## config.mk

```make
export PLATFORM = asap7
export DESIGN_NAME = rom_dl_ctrl
export DESIGN_NICKNAME = d
export VERILOG_FILES = /design/src/rtl/rom_dl_ctrl.sv
export SDC_FILE = /design/constraint.sdc
export NUM_CORES = 1
export LEC_CHECK = 0
export BUFFER_PORTS_ARGS = -buffer_cell BUFx2_ASAP7_75t_R
export CORE_AREA = 2.5 2.5 19.2 19.4
export CORNER = TC
export CTS_CLUSTER_DIAMETER = 15
export DETAILED_ROUTE_END_ITERATION = 10
export DIE_AREA = 0 0 21.7 21.9
export PLACE_DENSITY = 0.66
export SYNTH_ARGS = -nofsm -noshare
export SYNTH_HDL_FRONTEND = slang
export SYNTH_SLANG_ARGS = --single-unit
```

## constraint.sdc

```tcl
# times in ps, capacitances in fF
create_clock -name clk_sys -period 755 [get_ports clk_sys]
set_input_delay 75.5 -clock clk_sys [delete_from_list [all_inputs] [get_ports clk_sys]]
set_output_delay 75.5 -clock clk_sys [all_outputs]
set_load 1 [all_outputs]
```

## src/rtl/rom_dl_ctrl.sv

```systemverilog
// rom_dl_ctrl
//   Routes the HPS ioctl download byte stream into the game's ROM storage.
//   Each byte is decoded by address into one of these regions:
//     - main/sound CPU ROM -> SDRAM port1 (toggle handshake)
//     - sprite ROM         -> SDRAM port2 (toggle handshake, remapped so a
//                             sprite row lands in one 32-bit word pair)
//     - background ROM     -> on-chip BRAM (one-cycle write strobe)
//     - anything past the background ROM is dropped.
//   ioctl_wait stalls the HPS while an SDRAM handshake is outstanding.
//   The block also produces the sticky rom_loaded flag and the core reset.
//   The core reset is held during download, released one cycle after the
//   download ends, and pulsed once more for one cycle RESET_HOLD-1 cycles
//   later.
//
// Ports
//   clk_sys, reset_n             clock, async active-low reset
//   ioctl_download/wr/addr/dout  HPS byte stream (wr is a level, rising edge = byte)
//   ioctl_wait                   stall request back to HPS
//   port1_* / port2_*            SDRAM write ports (req toggles, done when ack==req)
//   dl_addr/dl_wr/dl_data        background ROM BRAM write
//   rom_loaded                   set after the first download completes, sticky
//   core_reset                   active-high reset to the game core
module rom_dl_ctrl #(
  parameter logic [24:0] SP_BASE    = 25'h12000,
  parameter logic [24:0] BG_BASE    = 25'h32000,
  parameter logic [24:0] BG_END     = 25'h3A000,
  parameter logic [15:0] RESET_HOLD = 16'hFFFF
) (
  input  logic        clk_sys,
  input  logic        reset_n,
  input  logic        ioctl_download,
  input  logic        ioctl_wr,
  input  logic [24:0] ioctl_addr,
  input  logic [7:0]  ioctl_dout,
  output logic        ioctl_wait,
  output logic        port1_req,
  input  logic        port1_ack,
  output logic [22:0] port1_a,
  output logic [1:0]  port1_ds,
  output logic [15:0] port1_d,
  output logic        port2_req,
  input  logic        port2_ack,
  output logic [17:0] port2_a,
  output logic [1:0]  port2_ds,
  output logic [15:0] port2_d,
  output logic [15:0] dl_addr,
  output logic        dl_wr,
  output logic [7:0]  dl_data,
  output logic        rom_loaded,
  output logic        core_reset
);

  typedef enum logic [1:0] {S_IDLE, S_ISSUE, S_WAIT} state_e;
  typedef enum logic [1:0] {R_P1, R_P2, R_BG, R_DROP} region_e;

  state_e      state_q, state_d;
  logic        ioctl_wr_dly_q, ioctl_wr_dly_d;
  logic        ioctl_dl_dly_q, ioctl_dl_dly_d;
  logic [24:0] lat_addr_q, lat_addr_d;
  logic [7:0]  lat_data_q, lat_data_d;
  logic        lat_p2_q, lat_p2_d;        // selected port for the pending write
  logic        ioctl_wait_q, ioctl_wait_d;
  logic        port1_req_q, port1_req_d;
  logic [22:0] port1_a_q, port1_a_d;
  logic [1:0]  port1_ds_q, port1_ds_d;
  logic [15:0] port1_d_q, port1_d_d;
  logic        port2_req_q, port2_req_d;
  logic [17:0] port2_a_q, port2_a_d;
  logic [1:0]  port2_ds_q, port2_ds_d;
  logic [15:0] port2_d_q, port2_d_d;
  logic [15:0] dl_addr_q, dl_addr_d;
  logic        dl_wr_q, dl_wr_d;
  logic [7:0]  dl_data_q, dl_data_d;
  logic        rom_loaded_q, rom_loaded_d;
  logic        core_reset_q, core_reset_d;
  logic [15:0] hold_cnt_q, hold_cnt_d;

  logic        new_byte;
  region_e     region;
  logic [24:0] bg_off;
  logic [24:0] sp_off;
  logic        ack_done;
  logic        unused_bits;

  // Only the low offset bits reach the outputs; the rest is range-checked
  // by the region decode instead.
  assign bg_off      = ioctl_addr - BG_BASE;
  assign sp_off      = lat_addr_q - SP_BASE;
  assign unused_bits = &{1'b0, bg_off[24:16], sp_off[24:19]};

  assign new_byte = ioctl_download & ioctl_wr & ~ioctl_wr_dly_q;
  assign ack_done = lat_p2_q ? (port2_ack == port2_req_q)
                             : (port1_ack == port1_req_q);

  always_comb begin
    region = R_DROP;
    if (ioctl_addr < SP_BASE)      region = R_P1;
    else if (ioctl_addr < BG_BASE) region = R_P2;
    else if (ioctl_addr < BG_END)  region = R_BG;
  end

  always_comb begin
    state_d        = state_q;
    ioctl_wr_dly_d = ioctl_wr;
    ioctl_dl_dly_d = ioctl_download;
    lat_addr_d     = lat_addr_q;
    lat_data_d     = lat_data_q;
    lat_p2_d       = lat_p2_q;
    ioctl_wait_d   = ioctl_wait_q;
    port1_req_d    = port1_req_q;
    port1_a_d      = port1_a_q;
    port1_ds_d     = port1_ds_q;
    port1_d_d      = port1_d_q;
    port2_req_d    = port2_req_q;
    port2_a_d      = port2_a_q;
    port2_ds_d     = port2_ds_q;
    port2_d_d      = port2_d_q;
    dl_addr_d      = dl_addr_q;
    dl_wr_d        = 1'b0;
    dl_data_d      = dl_data_q;

    case (state_q)
      S_IDLE: begin
        if (new_byte) begin
          case (region)
            R_P1, R_P2: begin
              lat_addr_d   = ioctl_addr;
              lat_data_d   = ioctl_dout;
              lat_p2_d     = (region == R_P2);
              ioctl_wait_d = 1'b1;
              state_d      = S_ISSUE;
            end
            R_BG: begin
              // BRAM takes the byte immediately, so the HPS is never stalled.
              dl_addr_d = bg_off[15:0];
              dl_data_d = ioctl_dout;
              dl_wr_d   = 1'b1;
            end
            default: ;
          endcase
        end
      end

      S_ISSUE: begin
        if (lat_p2_q) begin
          // Sprite remap: offset bit 16 becomes the word LSB and bit 15
          // the byte lane, so the ROM pairs interleave into 32-bit words.
          port2_a_d   = {sp_off[18:17], sp_off[14:0], sp_off[16]};
          port2_ds_d  = {sp_off[15], ~sp_off[15]};
          port2_d_d   = {lat_data_q, lat_data_q};
          port2_req_d = ~port2_req_q;
        end else begin
          port1_a_d   = lat_addr_q[23:1];
          port1_ds_d  = {lat_addr_q[0], ~lat_addr_q[0]};
          port1_d_d   = {lat_data_q, lat_data_q};
          port1_req_d = ~port1_req_q;
        end
        state_d = S_WAIT;
      end

      S_WAIT: begin
        // Download state is ignored here: an issued toggle is always seen
        // through to its ack so req/ack stay paired.
        if (ack_done) begin
          ioctl_wait_d = 1'b0;
          state_d      = S_IDLE;
        end
      end

      default: state_d = S_IDLE;
    endcase
  end

  always_comb begin
    rom_loaded_d = rom_loaded_q | (ioctl_dl_dly_q & ~ioctl_download);
    if (~rom_loaded_q | ioctl_download)
      hold_cnt_d = RESET_HOLD;
    else if (hold_cnt_q != 16'd0)
      hold_cnt_d = hold_cnt_q - 16'd1;
    else
      hold_cnt_d = hold_cnt_q;
    // counter==1 gives the late one-cycle reset pulse after download end.
    core_reset_d = ~rom_loaded_q | ioctl_download | (hold_cnt_q == 16'd1);
  end

  always_ff @(posedge clk_sys or negedge reset_n) begin
    if (!reset_n) begin
      state_q        <= S_IDLE;
      ioctl_wr_dly_q <= 1'b0;
      ioctl_dl_dly_q <= 1'b0;
      lat_addr_q     <= '0;
      lat_data_q     <= '0;
      lat_p2_q       <= 1'b0;
      ioctl_wait_q   <= 1'b0;
      port1_req_q    <= 1'b0;
      port1_a_q      <= '0;
      port1_ds_q     <= '0;
      port1_d_q      <= '0;
      port2_req_q    <= 1'b0;
      port2_a_q      <= '0;
      port2_ds_q     <= '0;
      port2_d_q      <= '0;
      dl_addr_q      <= '0;
      dl_wr_q        <= 1'b0;
      dl_data_q      <= '0;
      rom_loaded_q   <= 1'b0;
      core_reset_q   <= 1'b1;
      hold_cnt_q     <= RESET_HOLD;
    end else begin
      state_q        <= state_d;
      ioctl_wr_dly_q <= ioctl_wr_dly_d;
      ioctl_dl_dly_q <= ioctl_dl_dly_d;
      lat_addr_q     <= lat_addr_d;
      lat_data_q     <= lat_data_d;
      lat_p2_q       <= lat_p2_d;
      ioctl_wait_q   <= ioctl_wait_d;
      port1_req_q    <= port1_req_d;
      port1_a_q      <= port1_a_d;
      port1_ds_q     <= port1_ds_d;
      port1_d_q      <= port1_d_d;
      port2_req_q    <= port2_req_d;
      port2_a_q      <= port2_a_d;
      port2_ds_q     <= port2_ds_d;
      port2_d_q      <= port2_d_d;
      dl_addr_q      <= dl_addr_d;
      dl_wr_q        <= dl_wr_d;
      dl_data_q      <= dl_data_d;
      rom_loaded_q   <= rom_loaded_d;
      core_reset_q   <= core_reset_d;
      hold_cnt_q     <= hold_cnt_d;
    end
  end

  assign ioctl_wait = ioctl_wait_q;
  assign port1_req  = port1_req_q;
  assign port1_a    = port1_a_q;
  assign port1_ds   = port1_ds_q;
  assign port1_d    = port1_d_q;
  assign port2_req  = port2_req_q;
  assign port2_a    = port2_a_q;
  assign port2_ds   = port2_ds_q;
  assign port2_d    = port2_d_q;
  assign dl_addr    = dl_addr_q;
  assign dl_wr      = dl_wr_q;
  assign dl_data    = dl_data_q;
  assign rom_loaded = rom_loaded_q;
  assign core_reset = core_reset_q;

endmodule

```

## asap7_excerpts/config.mk

```make
# From asap7/config.mk (excerpt)
# A value set with ?= is a default, which the design's own settings replace.
export DONT_USE_CELLS          = *x1p*_ASAP7* *xp*_ASAP7*
export DONT_USE_CELLS          += SDF* ICG*
export IO_PLACER_H             ?= M4
export IO_PLACER_V             ?= M5
export MIN_ROUTING_LAYER       ?= M2
export MIN_CLK_ROUTING_LAYER   ?= M4
export MAX_ROUTING_LAYER       ?= M7
```

## asap7_excerpts/tech.lef

```lef
# From asap7/lef/asap7_tech_1x_201209.lef (excerpt)
LAYER M2
  TYPE ROUTING ;
  DIRECTION HORIZONTAL ;
  WIDTH 0.018 ;
  PITCH 0.045 0.036 ;
END M2
LAYER M3
  TYPE ROUTING ;
  DIRECTION VERTICAL ;
  PITCH 0.036 ;
  WIDTH 0.018 ;
END M3
LAYER M4
  TYPE ROUTING ;
  DIRECTION HORIZONTAL ;
  PITCH 0.048 ;
  WIDTH 0.024 ;
END M4
LAYER M5
  TYPE ROUTING ;
  DIRECTION VERTICAL ;
  PITCH 0.048 ;
  WIDTH 0.024 ;
END M5
LAYER M6
  TYPE ROUTING ;
  DIRECTION HORIZONTAL ;
  PITCH 0.064 ;
  WIDTH 0.032 ;
END M6
LAYER M7
  TYPE ROUTING ;
  DIRECTION VERTICAL ;
  PITCH 0.064 ;
  WIDTH 0.032 ;
  TYPE ROUTING ;
  DIRECTION VERTICAL ;
END M7
# From asap7/lef/asap7sc7p5t_28_R_1x_220121a.lef (excerpt)
SITE asap7sc7p5t
  CLASS CORE ;
  SIZE 0.054 BY 0.270 ;
END asap7sc7p5t
```

## asap7_excerpts/setRC.tcl

```tcl
# From asap7/setRC.tcl (excerpt)
# kohm/um and fF/um, for estimates until the routed wires are extracted.
set_layer_rc -layer M2 -resistance 4.62311E-02 -capacitance 1.84542E-01
set_layer_rc -layer M3 -resistance 3.63251E-02 -capacitance 1.53955E-01
set_layer_rc -layer M4 -resistance 2.03083E-02 -capacitance 1.89434E-01
set_layer_rc -layer M5 -resistance 1.93005E-02 -capacitance 1.71593E-01
set_layer_rc -layer M6 -resistance 1.18619E-02 -capacitance 1.76146E-01
set_layer_rc -layer M7 -resistance 1.25311E-02 -capacitance 1.47030E-01
set_wire_rc -signal -resistance 3.23151E-02 -capacitance 1.73323E-01
set_wire_rc -clock -resistance 5.13971E-02 -capacitance 1.44549E-01
```

## asap7_excerpts/cells.lib

```liberty
/* Parts of the Liberty data used for synthesis and timing (excerpt, values as in the source).
   Cells: for some kinds of gate, the type with the most total area after synthesis of run 1. It
   also covers part of the worst setup path after synthesis of run 1. Some of that path's arcs have
   their delay table, in full. The other tables are samples, cut to their first index points. Units
   and nominal conditions, the same in each file, are given once. Everything else is left out. */
/* asap7/lib/NLDM/asap7sc7p5t_INVBUF_RVT_TT_nldm_220122.lib.gz */
library (asap7sc7p5t_INVBUF_RVT_TT_nldm_211120) {
  delay_model : table_lookup;
  capacitive_load_unit (1,ff);
  leakage_power_unit : "1pW";
  time_unit : "1ps";
  voltage_unit : "1V";
  nom_temperature : 25;
  nom_voltage : 0.7;
  operating_conditions (PVT_0P7V_25C) {
    process : 1;
    temperature : 25;
    voltage : 0.7;
  }
  lu_table_template (delay_template_7x7_x1) {
    variable_1 : input_net_transition;
    variable_2 : total_output_net_capacitance;
  }
  cell (BUFx4f_ASAP7_75t_R) {
    area : 0.11664;
    pin (Y) {
      direction : output;
      function : "A";
      timing () {
        related_pin : "A";
        timing_sense : positive_unate;
        timing_type : combinational;
        cell_rise (delay_template_7x7_x1) {
          index_1 ("5, 10, 20, 40, 80, 160, 320");
          index_2 ("2.88, 5.76, 11.52, 23.04, 46.08, 92.16, 184.32");
          values ( \
            "16.4517, 19.7201, 25.7617, 37.3911, 60.3865, 106.334, 197.976", \
            "18.1406, 21.4667, 27.5154, 39.1462, 62.1463, 108.011, 199.651", \
            "21.4466, 24.7324, 30.7449, 42.3014, 65.3089, 111.178, 202.82", \
            "26.5543, 29.9432, 36.0322, 47.7255, 70.6173, 116.476, 208.111", \
            "33.5694, 37.0291, 43.1207, 54.7874, 77.8229, 123.516, 215.26", \
            "42.7992, 46.5613, 52.7835, 64.3543, 87.3616, 133.341, 225.055", \
            "54.4709, 58.7479, 65.3142, 77.0035, 99.8476, 146.332, 237.401" \
          );
        }
      }
    }
    pin (A) {
      direction : input;
      capacitance : 1.00419;
    }
  }
}
/* asap7/lib/NLDM/asap7sc7p5t_OA_RVT_TT_nldm_211120.lib.gz */
library (asap7sc7p5t_OA_RVT_TT_nldm_211120) {
  cell (OA21x2_ASAP7_75t_R) {
    area : 0.10206;
    leakage_power () {
      value : 177.822;
    }
    pin (Y) {
      direction : output;
      function : "(A1 * B) + (A2 * B)";
    }
    pin (A1) {
      direction : input;
      capacitance : 0.554684;
    }
    pin (A2) {
      direction : input;
      capacitance : 0.584891;
    }
    pin (B) {
      direction : input;
      capacitance : 0.572654;
    }
  }
}
/* asap7/lib/NLDM/asap7sc7p5t_SEQ_RVT_TT_nldm_220123.lib */
library (asap7sc7p5t_SEQ_RVT_TT_nldm_220123) {
  power_lut_template (passive_power_template_7x1) {
    variable_1 : input_transition_time;
  }
  cell (DFFASRHQNx1_ASAP7_75t_R) {
    area : 0.37908;
    leakage_power () {
      value : 288.555;
    }
    pin (QN) {
      direction : output;
      function : "IQN";
    }
    pin (CLK) {
      direction : input;
      capacitance : 0.462899;
      internal_power () {
        when : "(!D * !RESETN * !SETN * !QN)";
        rise_power (passive_power_template_7x1) {
          index_1 ("5, 10, 20");
          values ( \
            "0.267014, 0.264108, 0.259228" \
          );
        }
      }
    }
    pin (D) {
      direction : input;
      capacitance : 0.561679;
    }
    pin (RESETN) {
      direction : input;
      capacitance : 0.73979;
    }
    pin (SETN) {
      direction : input;
      capacitance : 1.07945;
    }
    ff (IQN,IQNN) {
      clear : "!SETN";
      clocked_on : "CLK";
      next_state : "!D";
      preset : "!RESETN";
    }
  }
}
/* asap7/lib/NLDM/asap7sc7p5t_SIMPLE_RVT_TT_nldm_211120.lib.gz */
library (asap7sc7p5t_SIMPLE_RVT_TT_nldm_211120) {
  lu_table_template (delay_template_7x7_x1) {
    variable_1 : input_net_transition;
    variable_2 : total_output_net_capacitance;
  }
  cell (NAND2x1_ASAP7_75t_R) {
    area : 0.08748;
    leakage_power () {
      value : 91.2355;
    }
    pin (Y) {
      direction : output;
      function : "(!A) + (!B)";
      timing () {
        related_pin : "B";
        timing_sense : negative_unate;
        timing_type : combinational;
        cell_fall (delay_template_7x7_x1) {
          index_1 ("5, 10, 20, 40, 80, 160, 320");
          index_2 ("0.72, 1.44, 2.88, 5.76, 11.52, 23.04, 46.08");
          values ( \
            "6.5223, 8.65977, 12.8212, 21.0656, 37.5115, 70.413, 136.198", \
            "8.14373, 10.2745, 14.4145, 22.6994, 39.1016, 72.107, 137.834", \
            "10.2158, 13.1088, 17.7457, 25.9856, 42.3784, 75.3163, 141.036", \
            "12.9037, 16.8992, 23.1671, 32.7547, 49.335, 82.1571, 147.899", \
            "15.9811, 21.3879, 30.0204, 43.0511, 62.8081, 95.4389, 161.352", \
            "19.2702, 26.6206, 38.4652, 56.308, 82.4591, 122.475, 188.335", \
            "21.6028, 31.7518, 47.6553, 72.2157, 108.6, 161.703, 241.635" \
          );
        }
      }
    }
    pin (A) {
      direction : input;
      capacitance : 0.990183;
    }
    pin (B) {
      direction : input;
      capacitance : 0.990331;
    }
  }
  cell (NOR2x1_ASAP7_75t_R) {
    area : 0.08748;
    pin (Y) {
      direction : output;
      function : "(!A * !B)";
      timing () {
        related_pin : "A";
        timing_sense : negative_unate;
        timing_type : combinational;
        cell_rise (delay_template_7x7_x1) {
          index_1 ("5, 10, 20, 40, 80, 160, 320");
          index_2 ("0.72, 1.44, 2.88, 5.76, 11.52, 23.04, 46.08");
          values ( \
            "9.49606, 12.3667, 18.0219, 29.2492, 51.6506, 96.4158, 185.878", \
            "11.0345, 13.9278, 19.6124, 30.8605, 53.2708, 98.0424, 187.542", \
            "13.4771, 16.6966, 22.4117, 33.688, 56.1423, 100.93, 190.424", \
            "16.7342, 20.6124, 27.3509, 39.1046, 61.6119, 106.296, 196.011", \
            "20.8504, 25.9927, 34.468, 48.3573, 72.3288, 116.989, 206.751", \
            "25.2769, 32.434, 43.7216, 61.7229, 90.5384, 138.6, 228.136", \
            "29.8446, 39.6717, 55.2448, 79.5158, 115.908, 174.668, 271.132" \
          );
        }
      }
    }
    pin (A) {
      direction : input;
      capacitance : 1.00136;
    }
    pin (B) {
      direction : input;
      capacitance : 1.01718;
    }
  }
}
```

# Yosys cells after proc, flatten, opt, wreduce, memory -nomap -nowiden
# Cells that the tools add are included.
# word_totals
input_bits,39
out_inout_bits,107
word_cells,80
ff_bits,160
# op_classes
muxes,17
reduce_logical,12
n_bitwise,14
eq_ne,10
order_cmp,3
addsub,3
# ops
op,count
$lt 25x18->1 const B,2
$mux 16,2
$lt 25x17->1 const B,1
$sub 19x17->19 const B,1
$eq 16x1->1 const B,1
$reduce_bool 16->1,1
$sub 16x1->16 const B,1
$sub 16x14->16 const B,1
$mux 2,5
$reduce_and 3->1,3
$mux 1,8
$not 1->1,8
$pmux 2 s3,1
$eq 2x1->1 const B,2
$eq 2x2->1 const B,2
$logic_not 2->1,2
$ne 2x2->1 const B,2
$reduce_and 2->1,2
$reduce_and 4->1,1
$reduce_bool 2->1,2
$and 1x1->1,3
$or 1x1->1,3
$eq 1x1->1,2
$ne 2x1->1 const B,1
2 further kinds,2

# Longest topological paths before layout
# Gate-level depths: netlist of run 1.
# logic_depth
ltp_word,9
depth_mapped,8
ltp_nobuf,7

# Worst setup path before layout of run 1
# OpenSTA, ideal clock, no wires.
# synth_path
path_kind,in2reg
from,input ioctl_addr[18]
to,register lat_addr_q[5]
arrival_ps,251.3
setup_ps,28.5
path_stages,8
setup_slack_ps,475.2
cell_sequence,OR4x1 NOR2x1 AND2x2 NAND2x2 INVx3 BUFx4f NAND2x1 OAI21x1
# synth_via
elab_chain_cells,7
elab_cells_between_ends,10
cone_classes,3 x order compare; 1 x eq/ne; 3 x mux; 3 x reduce/logical
# synth_lines
element,line_no,rtl
"start, declared",33,"input logic [24:0] ioctl_addr,"
$lt 25x18->1,99,else if (ioctl_addr < BG_END) region = R_BG;
$mux 1,99,
$mux 2,98,else if (ioctl_addr < BG_BASE) region = R_P2;
$mux 2 (*),97,if (ioctl_addr < SP_BASE) region = R_P1;
$eq 2x1->1 or $logic_not 2->1 (tied branches),125,case (region)
$reduce_or 2->1 (*),125,
$reduce_and 3->1 (no source line) (*),n/a,
"end signal, assigned",213,lat_addr_q <= lat_addr_d;
"end, declared",59,"logic [24:0] lat_addr_q, lat_addr_d;"
# Mark *: on every way between the ends. The rest lies on a longest branch, timed or not.
# A chain may end at the register's enable or synchronous reset.

# Final worst setup path of run 1
# layout_path
from,register state_q[0]
to,register lat_data_q[0]
# layout_via
elab_chain_cells,2
# layout_lines
element,line_no,rtl
"start, declared",56,"state_e state_q, state_d;"
"start signal, assigned",210,state_q <= state_d;
$logic_not 2->1,122,case (state_q)
$reduce_and 3->1 (no source line),n/a,
"end signal, assigned",214,lat_data_q <= lat_data_d;
"end, declared",60,"logic [7:0] lat_data_q, lat_data_d;"
# Every way passes these cells.

# Use of the excerpt's cells after synthesis of run 1
# synth_cells_by_type
lib_cell,count,area_um2
DFFASRHQNx1,144,54.588
NAND2x1,88,7.698
OA21x2,61,6.226
NOR2x1,14,1.225
BUFx4f,4,0.467
other types (28),314,25.792
all cells,625,95.995

# Slew, load and delay along the worst setup path after synthesis of run 1
# OpenSTA, ideal clock, no wires.
# synth_path_start
path_kind,in2reg
port_arrival_ps,75.5
# synth_path_arcs
lib_cell,pins,edge_in_out,in_slew_ps,fanout,load_fF,cell_delay_ps,t_out_ps
OR4x1,D -> Y,fall -> fall,0.0,1,1.00,37.3,112.8
NOR2x1,A -> Y,fall -> rise,16.1,3,1.59,16.2,128.9
AND2x2,A -> Y,rise -> rise,19.3,3,4.45,30.1,159.0
NAND2x2,B -> Y,rise -> fall,24.6,6,5.82,19.2,178.2
INVx3,A -> Y,fall -> rise,24.4,9,7.20,20.4,198.6
BUFx4f,A -> Y,rise -> rise,26.2,10,9.95,30.8,229.4
NAND2x1,B -> Y,rise -> fall,26.0,1,1.25,13.4,242.8
OAI21x1,B -> Y,fall -> rise,15.5,1,0.56,8.5,251.3
# synth_capture
arrival_ps,251.3
required_ps,726.5
setup_slack_ps,475.2

==> reports/metrics.yaml, run 1 <==
run_status: "complete, but fails checks"
failed_checks: "negative hold slack, max-slew violations"
max_cap_viol_count: 0
rsz0062_at_grt: "no"
crit_path_start_kind: "register"
fin_total_pwr_uw: 401
mostFrequentLayoutCell: "BUFx2"
ctsHtreeMaxLevel: 4
layout.filler_cells: 1413
mean_post_synth_cell_area_um2: 0.154
remaining_drc_errors: 0
p_leak_uw: 0.0948
worstPathArrival_ps: 431
design.die.area_um2: 475
nNetsFinal: 936
fin_setup_tns_ps: 0
synth_seq_area_share_pct: 56.9
starting_drt_drc_count: 149
clk-insertion-delay-late_ps: 86
hold-worst-slack_ps: -3.14
antenna_diode_instance_count: 0
tritoncts_num_sinks: 144
cp-end-kind: "register"
ctsLongestPathBuffers: 2
post_route_cells_drive_above_1_share_pct: 34.1
seqCellArea_um2: 54.6
cts_tree: "done"
io_buffers: 145
timing.final.crit_period_ps: 375
average_wire_per_cell_in_the_routed_design_um: 2.10
setup_viol_count_final: 0
worst_setup_hold_path_clk_slew_ps: 18
grt_pass1_vias: 5639
synth.largest_area_cell: "DFFASRHQNx1"
switching_share_pct: 31.0
pin_count: 146
clk_root_buffer_cell: "BUFx4"
hold_viol: 1
power.clock.fraction_pct: 51.9
detailed_placer_s_ending_hpwl_um: 1600
num_vias: 6211
post_drt_via_cell_ratio: 6.02
power_density_mw_per_mm2: 3370
seqPwrFrac_pct: 40.2
post_dp_cell_area_um2: 113
floorplan.die.width_um: 21.7
internal_power_uw: 276
critPathRequiredTime_ps: 811
grt_first_pass_wirelength_um: 3270
synthFlopType: "DFFASRHQNx1"
unique_cell_type_count_in_the_yosys_netlist: 33
top_achievable_clock_speed_ghz: 2.66
antenna_violating_nets_post_route: 0
track_usage_pct: 5.50
floorplan.initialDensity_pct: 35.0
die-height_um: 21.9
max-slew-margin-rel_pct: -0.733
drv_slew: 10
totalWireLength_um: 2160
synthesis_stage_register_bit_count: 144
flow.area_growth_from_synthesis_pct: 23.8
worst_hold_path_type: "in -> async"
layout_skew_ps: 6.64
irDropWorstVdd_mv: 1.23
coreArea_um2: 274
syn_area_um2: 96.0
synthesis.instances: 625
grt_total_ovfl: 0
post-synth-top-area-fraction_pct: 56.9
grt_start_max_net_pins: 79
period_share_pct: 49.7
mostFrequentLayoutCells: "147 x BUFx2, 144 x DFFASRHQNx1, 144 x TIEHIx1"
postCtsSetupBuffers: 0
rows: 61
drt_pre_antenna_iters: 3
synth-warning-count: 1
share_comb_of_total_power_pct: 7.9
finalWeightedCongestion: 0.521
ys_top_cells_by_area: "DFFASRHQNx1 57%, NAND2x1 8.0%, OA21x2 6.5%, INVx1 4.9%, OAI21x1 3.3%"
crit_fanout: 54
synth_async_sr_flop_share_pct: 100
timing_worst_setup_path_type: "reg -> reg"
layout.cell_area.non_filler_um2: 119
max_slew.worst_pin.slew_ps: 322
power.switching_uw: 124
numCtsBuffers: 17
area_of_combinational_cells_with_multiple_inputs_um2: 33.3
final timing paths:
kind | end | from | slack [ps] | cells after the start
max | lat_data_q[0]$_DFFE_PN0P_ | state_q[0]$_DFFE_PN0P_ | 380 | 7
min reg2reg | rom_loaded$_DFF_PN0_ | ioctl_dl_dly_q$_DFF_PN0_ | 53 | 1
min | port1_a[16]$_DFFE_PN0P_ | reset_n | -3 | 1
min in group clk_sys | lat_addr_q[8]$_DFFE_PN0P_ | ioctl_addr[8] | 11 | 3
max reg2reg | lat_data_q[0]$_DFFE_PN0P_ | state_q[0]$_DFFE_PN0P_ | 380 | 7
max in group asynchronous | hold_cnt_q[15]$_DFFE_PN1P_ | reset_n | 576 | 1
cells by family (layout without fill, tap and decap cells):
| logic type | after synthesis | count (layout) | synth area share (%) |
|---|---|---|---|
| compound gates | 137 | 137 | 15.1 |
| xor+xnor | 15 | 15 | 2.52 |
| buf+inv | 148 | 290 | 8.40 |
| flops | 144 | 144 | 56.9 |
| other cells | 1 | 144 | 0.0456 |
| simple gates | 180 | 180 | 17.1 |
what timing repair did:
action                                 in CTS  in global routing
hold buffers                                2                  0
endpoints found under the hold margin       2                  0
gates resized for setup                     0                  0
sequential cells by signal, summed over array words and instances (netlist names), 2 cells and up:
register / cells
lat_addr_q: 24
port1_a: 23
port2_a: 18
dl_addr: 16
hold_cnt_q: 16
dl_data: 8
lat_data_q: 8
port1_d: 8
port2_d: 8
port1_ds: 2
port2_ds: 2
state_q: 2
synth_stat cells, types with 3 or more instances:
master         n
DFFASRHQNx1  144
INVx1        107
NAND2x1       88
OA21x2        61
AND3x1        35
BUFx2         29
OAI21x1       27
AO21x2        19
AO21x1        15
AND2x2        14
NOR2x1        14
OR3x1         10
XNOR2x2        9
AOI21x1        6
AND4x2         5
BUFx3          5
OA211x2        5
OR2x2          5
XOR2x2         5
BUFx4f         4
AND4x1         3
area by class of cell:
| class | instances | share of cell area, % |
|---|---|---|
| Sequential cell | 144 | 45.9 |
| Multi-Input combinational cell | 332 | 28.0 |
| Timing Repair Buffer | 150 | 9.31 |
| Tie cell | 144 | 5.30 |
| Inverter | 108 | 4.00 |
| Clock buffer | 19 | 3.04 |
| Tap cell | 122 | 2.99 |
| Clock inverter | 13 | 1.43 |
metrics by stage:
step	setup WS [ps]	cells	utilization, %
after floorplan	475	768	-
after global placement	375	998	41.4
after detailed placement	370	998	41.4
after CTS	378	1032	43.4
after global routing	360	1032	43.4
final	380	1032	43.4
worst max-delay path: stages, from the launching register on:
cell         delay, ps
DFFASRHQNx1         71
AND4x1              39
AND2x2              24
AND2x2              29
NAND2x2             20
INVx3               59
NAND2x1             32
OAI21x1             14
layer usage:
metal,track usage [%],routed length [µm]
M7,0,0
M6,0,0
M5,2.01,109
M4,3.48,251
M3,10.0,960
M2,11.6,843
power by group through the flow:
stage / sequential [µW] / clock [µW] / combinational [µW]
floorplan: 164 / 0 / 17.6
global placement: 165 / 0 / 31.5
detailed placement: 165 / 0 / 31.6
CTS: 161 / 212 / 31.9
global route: 161 / 219 / 34.0
finish: 161 / 208 / 31.6
No activity file was read; power rests on OpenSTA's default activity.
==> run 2: changes to the inputs <==
--- a/config.mk
+++ b/config.mk
@@ -5,12 +5,13 @@
 export SDC_FILE = /design/constraint.sdc
 export NUM_CORES = 1
 export LEC_CHECK = 0
+export ABC_AREA = 1
 export BUFFER_PORTS_ARGS = -buffer_cell BUFx2_ASAP7_75t_R
-export CORE_AREA = 2.5 2.5 19.2 19.4
+export CORE_AREA = 2.5 2.5 19.5 19.7
 export CORNER = TC
 export CTS_CLUSTER_DIAMETER = 15
 export DETAILED_ROUTE_END_ITERATION = 10
-export DIE_AREA = 0 0 21.7 21.9
+export DIE_AREA = 0 0 22 22.2
 export PLACE_DENSITY = 0.66
 export SYNTH_ARGS = -nofsm -noshare
 export SYNTH_HDL_FRONTEND = slang
==> constraint.sdc (replaced) <==
# times in ps, capacitances in fF
create_clock -name clk_sys -period 350 [get_ports clk_sys]
set_input_delay 35 -clock clk_sys [delete_from_list [all_inputs] [get_ports clk_sys]]
set_output_delay 35 -clock clk_sys [all_outputs]
set_load 1 [all_outputs]
==> run 2 against run 1 <==
Against the previous run: the run now ends clean; critical path type unchanged; combinational power increased to 3.3 times the previous value; worst hold slack improved by 6.0 ps; clock skew about the same; non-clock buffer count increased by 81; via count increased by 9.3%; first-iteration DRC count decreased by 31%; final area increased by 9.5%; synthesized cell count increased by 11%.
==> reports/metrics.yaml, run 2 <==
hold-worst-slack_ps: 2.87  # +6.00 ps
post-route-util_pct: 45.9  # +2.5 points
synthMostInstantiatedCell: "INVx1"
antenna_violating_nets_post_route: 0  # unchanged
coreArea_um2: 284  # +3.6%
mean_post_synth_cell_area_um2: 0.144  # -6.3%
synth.largest_area_cell: "DFFASRHQNx1"
cts_tree: "done"
fin_setup_tns_ps: 0  # unchanged
tritoncts_num_sinks: 144  # unchanged
antenna_diode_instance_count: 0  # unchanged
crit_path_start_kind: "register"
crit_fanout: 23  # -57%
synthesis.instances: 694  # +11%
top_achievable_clock_speed_ghz: 3.33  # +25%
ys_top_cells_by_count: "159 x INVx1, 144 x DFFASRHQNx1, 105 x NOR2x1, 94 x AO21x1, 54 x OAI21x1"
unique_cell_type_count_in_the_yosys_netlist: 28  # -15%
starting_drt_drc_count: 103  # -31%
max-slew-margin-rel_pct: 55.1  # +56 points
synth_async_sr_flop_share_pct: 100  # unchanged
clk_root_buffer_cell: "BUFx4"
average_wire_per_cell_in_the_routed_design_um: 1.89  # -9.8%
layout_skew_ps: 6.69  # +0.0476 ps
post_route_cells_drive_above_1_share_pct: 28.7  # -5.3 points
flow.area_growth_from_synthesis_pct: 30.4
totalWireLength_um: 2240  # +3.3%
synthesis_stage_register_bit_count: 144  # unchanged
ctsLongestPathBuffers: 2  # unchanged
ctsHtreeMaxLevel: 4  # unchanged
finalWeightedCongestion: 0.517  # -0.86%
grt_start_max_net_pins: 90  # +14%
setup_viol_count_final: 0  # unchanged
max_slew.worst_pin.slew_ps: 144  # -179 ps
io_buffers: 145  # unchanged
ys_top_cells_by_area: "DFFASRHQNx1 55%, NOR2x1 9.2%, AO21x1 8.2%, INVx1 7.0%, OAI21x1 6.3%"
fin_total_pwr_uw: 905  # +130%
run_status: "completed"
remaining_drc_errors: 0  # unchanged
timing_worst_setup_path_type: "reg -> reg"
irDropWorstVdd_mv: 2.81  # +130%
max_flop_register: "lat_addr_q"
floorplan.initialDensity_pct: 35.2  # +0.14 points
grt_total_ovfl: 0  # unchanged
floorplan.die.width_um: 22  # +1.4%
synth_seq_area_share_pct: 54.7  # -2.2 points
timing.final.crit_period_ps: 300  # -75.3 ps
post_drt_via_cell_ratio: 5.74  # -4.6%
max_cap_viol_count: 0  # unchanged
design.die.area_um2: 488  # +2.8%
die-height_um: 22.2  # +1.4%
reg2reg_setup_slack_ps: 50  # -330 ps
power_density_mw_per_mm2: 6950  # +110%
worstPathArrival_ps: 377  # -54 ps
pin_count: 146  # unchanged
rows: 62  # +1.6%
hold_viol: 0  # -1
syn_area_um2: 99.9  # +4.0%
worst_hold_path_type: "in -> reg"
num_vias: 6787  # +9.3%
detailed_placer_s_ending_hpwl_um: 1690  # +5.7%
post-route-worst-setup-slack_ps: 49.8  # -330 ps
grt_first_pass_wirelength_um: 3430  # +4.9%
drv_slew: 0  # -10
critPathRequiredTime_ps: 427  # -384 ps
numCtsBuffers: 17  # unchanged
track_usage_pct: 5.59  # +0.095 points
postCtsSetupBuffers: 0  # unchanged
synth-warning-count: 1  # unchanged
grt_pass1_vias: 6372  # +13%
cp-end-kind: "register"
post-synth-top-area-fraction_pct: 54.7  # -2.2 points
synthFlopType: "DFFASRHQNx1"
mostFrequentLayoutCell: "BUFx2"
dp_slack_ps: 56.2  # -313 ps
worst_setup_hold_path_clk_slew_ps: 18  # about the same
rsz0062_at_grt: "no"
period_share_pct: 85.8  # +36 points
clk-insertion-delay-late_ps: 86  # about the same
p_leak_uw: 0.104  # +9.3%
drt_pre_antenna_iters: 4  # +1
largest_register_ffs: 24  # unchanged
mostFrequentLayoutCells: "216 x BUFx2, 159 x INVx1, 144 x DFFASRHQNx1, 144 x TIEHIx1, 105 x NOR2x1"
nNetsFinal: 1084  # +16%
-- run 2: changes by cell type in the layout (fill, tap and decap cells not counted), moves of 6 or more --
cell / delta
NOR2x1: +91
AO21x1: +79
BUFx2: +69
OA21x2: -58
NAND2x1: -57
INVx1: +52
AND3x1: -28
OAI21x1: +27
AO21x2: -19
AND2x2: -9
OR3x1: -8
BUFx3: +6
-- run 2: final cells by class --
type	instances	area (µm²)
flip-flops and latches	144	54.6
well taps	124	3.62
repair buffers	231	17.8
fillers	1487	154
clock buffers	18	3.44
clock inverters	14	2.78
tie cells	144	6.30
multi-input cells	345	34.5
inverters	162	7.19
-- run 2: per-layer routing --
layer	part of all wire, %	up-vias	GRT usage, %	wire (µm)
M4	12	92	3.10	267
M1	-	2625	-	-
M2	37	3714	11.6	830
M3	46	354	10.9	1040
M7	0	-	0	0
M6	0	0	0	0
M5	4.3	2	1.77	97
-- run 2: final timing paths --
kind,cells past startpoint,startpoint,to
setup / recovery,6,state_q[1]$_DFFE_PN0P_,dl_data[4]$_DFFE_PN0P_
hold / removal,5,ioctl_addr[3],dl_addr[3]$_DFFE_PN0P_
setup reg to reg,6,state_q[1]$_DFFE_PN0P_,dl_data[4]$_DFFE_PN0P_
hold reg to reg,1,ioctl_dl_dly_q$_DFF_PN0_,rom_loaded$_DFF_PN0_
max in group asynchronous,5,reset_n,dl_wr$_DFF_PN0_
min in group asynchronous,4,reset_n,hold_cnt_q[13]$_DFFE_PN1P_
-- run 2: cells by family after synthesis --
kind of cell | after synthesis | synth area share [%]
xor gates and xnor gates | 19 | 3.05
DFF | 144 | 54.7
buffers and inverters | 204 | 10.8
other | 1 | 0.0438
AOI/OAI and AO/OA | 165 | 16.6
and+or+nand+nor | 161 | 14.9
-- run 2: stage by stage --
step	std cells	area [µm²]
2_1_floorplan	837	106
3_3_place_gp	1079	119
3_5_place_dp	1079	119
4_1_cts	1175	130
5_1_grt	1182	130
6_report	1182	130
-- run 2: timing repair --
item,CTS,global route
hold buffers,64,7
endpoints found under the hold margin,89,7
resized for setup,0,0
-- run 2: power by group --
part / leakage [µW] / total, µW / internal (µW) / switching, µW
Sequential: 0.0235 / 348 / 338 / 10.2
Clock: 0.00698 / 454 / 229 / 225
Combinational: 0.0731 / 103 / 43.1 / 59.6
-- run 2: critical path, stage by stage (launching register included) --
cell         delay (ps)
DFFASRHQNx1          81
NAND2x2              31
NOR2x2               23
NAND3x2              54
NOR2x2               39
INVx6                31
OAI21x1              16
==> run 3: changes to the inputs <==
--- a/config.mk
+++ b/config.mk
@@ -5,13 +5,13 @@
 export SDC_FILE = /design/constraint.sdc
 export NUM_CORES = 1
 export LEC_CHECK = 0
-export ABC_AREA = 1
+export ABC_AREA = 0
 export BUFFER_PORTS_ARGS = -buffer_cell BUFx2_ASAP7_75t_R
-export CORE_AREA = 2.5 2.5 19.5 19.7
+export CORE_AREA = 2.5 2.5 19.2 19.4
 export CORNER = TC
 export CTS_CLUSTER_DIAMETER = 15
 export DETAILED_ROUTE_END_ITERATION = 10
-export DIE_AREA = 0 0 22 22.2
+export DIE_AREA = 0 0 21.7 21.9
 export PLACE_DENSITY = 0.66
 export SYNTH_ARGS = -nofsm -noshare
 export SYNTH_HDL_FRONTEND = slang
==> run 3 against run 2 <==
Against the previous run: utilization is 0.12 points lower; largest cell class unchanged; die area shrank 2.7%; critical endpoint is now lat_data_q[3]$_DFFE_PN0P_; setup slack lost 17 ps; clock skew fell by 0.55 ps; combinational power is 20% lower.
==> reports/metrics.yaml, run 3 (same netlist as run 1, synthesis figures left out) <==
timing_worst_setup_path_type: "reg -> reg"
grt_first_pass_wirelength_um: 3500  # +1.9%
antenna_violating_nets_post_route: 0  # unchanged
design.die.area_um2: 475  # -2.7%
worst_reg2reg_path_depth: 8  # +2
track_usage_pct: 5.78  # +0.19 points
critPathRequiredTime_ps: 411  # -16 ps
largest_register_ffs: 24  # unchanged
pin_count: 146  # unchanged
reg2reg_to: "lat_data_q[3]$_DFFE_PN0P_"
dp_slack_ps: 36.8  # -19.4 ps
coreArea_um2: 274  # -3.5%
die-height_um: 21.9  # -1.4%
post_drt_via_cell_ratio: 5.98  # +4.1%
period_share_pct: 90.6  # +4.8 points
floorplan.initialDensity_pct: 35.0  # -0.14 points
reg2reg_setup_slack_ps: 33  # -17 ps
irDropWorstVdd_mv: 2.61  # -7.0%
finalNonFillerCells: 1113  # -5.8%
setup_viol_count_final: 0  # unchanged
finalWeightedCongestion: 0.523  # +1.2%
worstPathArrival_ps: 378  # about the same
worst_hold_path_type: "in -> reg"
average_wire_per_cell_in_the_routed_design_um: 2.03  # +7.2%
cp-end-kind: "register"
starting_drt_drc_count: 161  # +56%
num_vias: 6653  # -2.0%
floorplan.die.width_um: 21.7  # -1.4%
power_density_mw_per_mm2: 7080  # +1.9%
crit_path_start_kind: "register"
antenna_diode_instance_count: 0  # unchanged
top_achievable_clock_speed_ghz: 3.15  # -5.3%
worst_setup_hold_path_clk_slew_ps: 16  # about the same
mostFrequentLayoutCell: "BUFx2"
clk_root_buffer_cell: "BUFx4"
hold_viol: 0  # unchanged
crit-reg2reg-launch: "state_q[0]$_DFFE_PN0P_"
tritoncts_num_sinks: 144  # unchanged
mostFrequentLayoutCells: "215 x BUFx2, 144 x DFFASRHQNx1, 144 x TIEHIx1"
layout_skew_ps: 6.14  # -0.554 ps
fin_setup_tns_ps: 0  # unchanged
drt_pre_antenna_iters: 4  # unchanged
timing.final.crit_period_ps: 317  # +16.9 ps
ctsHtreeMaxLevel: 4  # unchanged
max-slew-margin-rel_pct: 53.2  # -1.9 points
post-route-worst-setup-slack_ps: 32.9  # -16.9 ps
grt_start_max_net_pins: 60  # -33%
placed_cells_incl_taps: 1010  # -6.4%
max_flop_register: "lat_addr_q"
run_status: "completed"
nNetsFinal: 1017  # -6.2%
io_buffers: 145  # unchanged
drv_slew: 0  # unchanged
crit_fanout: 20  # -13%
max_cap_viol_count: 0  # unchanged
critPathLaunch: "state_q[0]$_DFFE_PN0P_"
rsz0062_at_grt: "no"
grt_total_ovfl: 0  # unchanged
numCtsBuffers: 17  # unchanged
ctsLongestPathBuffers: 2  # unchanged
detailed_placer_s_ending_hpwl_um: 1680  # -0.58%
remaining_drc_errors: 0  # unchanged
flow.area_growth_from_synthesis_pct: 30.5
grt_pass1_vias: 6315  # -0.89%
totalWireLength_um: 2260  # +0.98%
post_route_cells_drive_above_1_share_pct: 39.5  # +11 points
max_slew.worst_pin.slew_ps: 150  # +6.20 ps
cts_tree: "done"
clk-insertion-delay-late_ps: 85  # about the same
rows: 61  # -1.6%
p_leak_uw: 0.103  # -1.0%
layout.filler_cells: 1417  # -4.7%
crit_path_end: "lat_data_q[3]$_DFFE_PN0P_"
[run 3: changes by cell type in the layout (fill, tap and decap cells not counted), moves of 8 or more]
cell / previous run / this run
AND2x2: 5 / 14
INVx1: 159 / 107
OR3x1: 2 / 10
AND3x1: 7 / 35
NAND2x1: 31 / 88
OA21x2: 3 / 61
AO21x2: 0 / 19
NOR2x1: 105 / 14
OAI21x1: 54 / 27
AO21x1: 94 / 15
[run 3: how the worst min path moves through the flow]
stage	to	startpoint	depth (start not counted)
after floorplan	core_reset$_DFF_PN1_	reset_n	0
after global placement	ioctl_wr_dly_q$_DFF_PN0_	ioctl_wr	1
after detailed placement	ioctl_wr_dly_q$_DFF_PN0_	ioctl_wr	1
after CTS	dl_addr[6]$_DFFE_PN0P_	ioctl_addr[6]	4
after global routing	dl_addr[12]$_DFFE_PN0P_	ioctl_addr[12]	4
final	dl_addr[10]$_DFFE_PN0P_	ioctl_addr[10]	4
[run 3: cell type report]
cell class                 count  area (µm²)  area share (%)
sequential                   144        54.6            43.6
multi-input combinational    332        33.3            26.6
timing repair buffer         231        17.4            13.9
tie                          144        6.30            5.03
inverter                     108        4.75            3.79
clock buffer                  19        3.75            2.99
tap                          122        3.56            2.84
clock inverter                13        1.66            1.33
[run 3: timing repair]
item / CTS / global route
gates resized for setup: 0 / 0
hold buffers: 66 / 5
setup buffers: 0 / 0
endpoints found under the hold margin: 79 / 5
[run 3: through the flow]
stage,instance area (µm²),hold slack [ps],utilization [%],total power [µW]
final,125,3.83,45.7,887
after detailed placement,115,42.3,41.9,425
after global placement,115,42.4,41.9,425
after global routing,125,0.129,45.7,916
after CTS,125,0.181,45.6,895
after floorplan,102,8.33,-,392
[run 3: worst max-delay path, cell delays in order (launching register included)]
cell and delay [ps]:
DFFASRHQNx1 69, AND4x1 39, AND2x2 24, AND2x2 29, NAND2x2 21, INVx3 37
BUFx6f 38, NAND2x1 13, OAI21x1 9
[run 3: power by group]
| part | internal [µW] | switching, µW |
|---|---|---|
| Combinational | 35.3 | 46.8 |
| Clock | 241 | 216 |
| Sequential | 338 | 9.17 |
| Total | 615 | 272 |
[run 3: layer usage]
| layer | share of wire, % | track usage (%) | wire (µm) | vias to the layer above |
|---|---|---|---|---|
| M2 | 39 | 12.4 | 879 | 3702 |
| M5 | 4.7 | 2.14 | 107 | 0 |
| M7 | 0 | 0 | 0 | - |
| M1 | - | - | - | 2516 |
| M3 | 45 | 10.8 | 1010 | 348 |
| M6 | 0 | 0 | 0 | 0 |
| M4 | 11 | 3.20 | 257 | 87 |
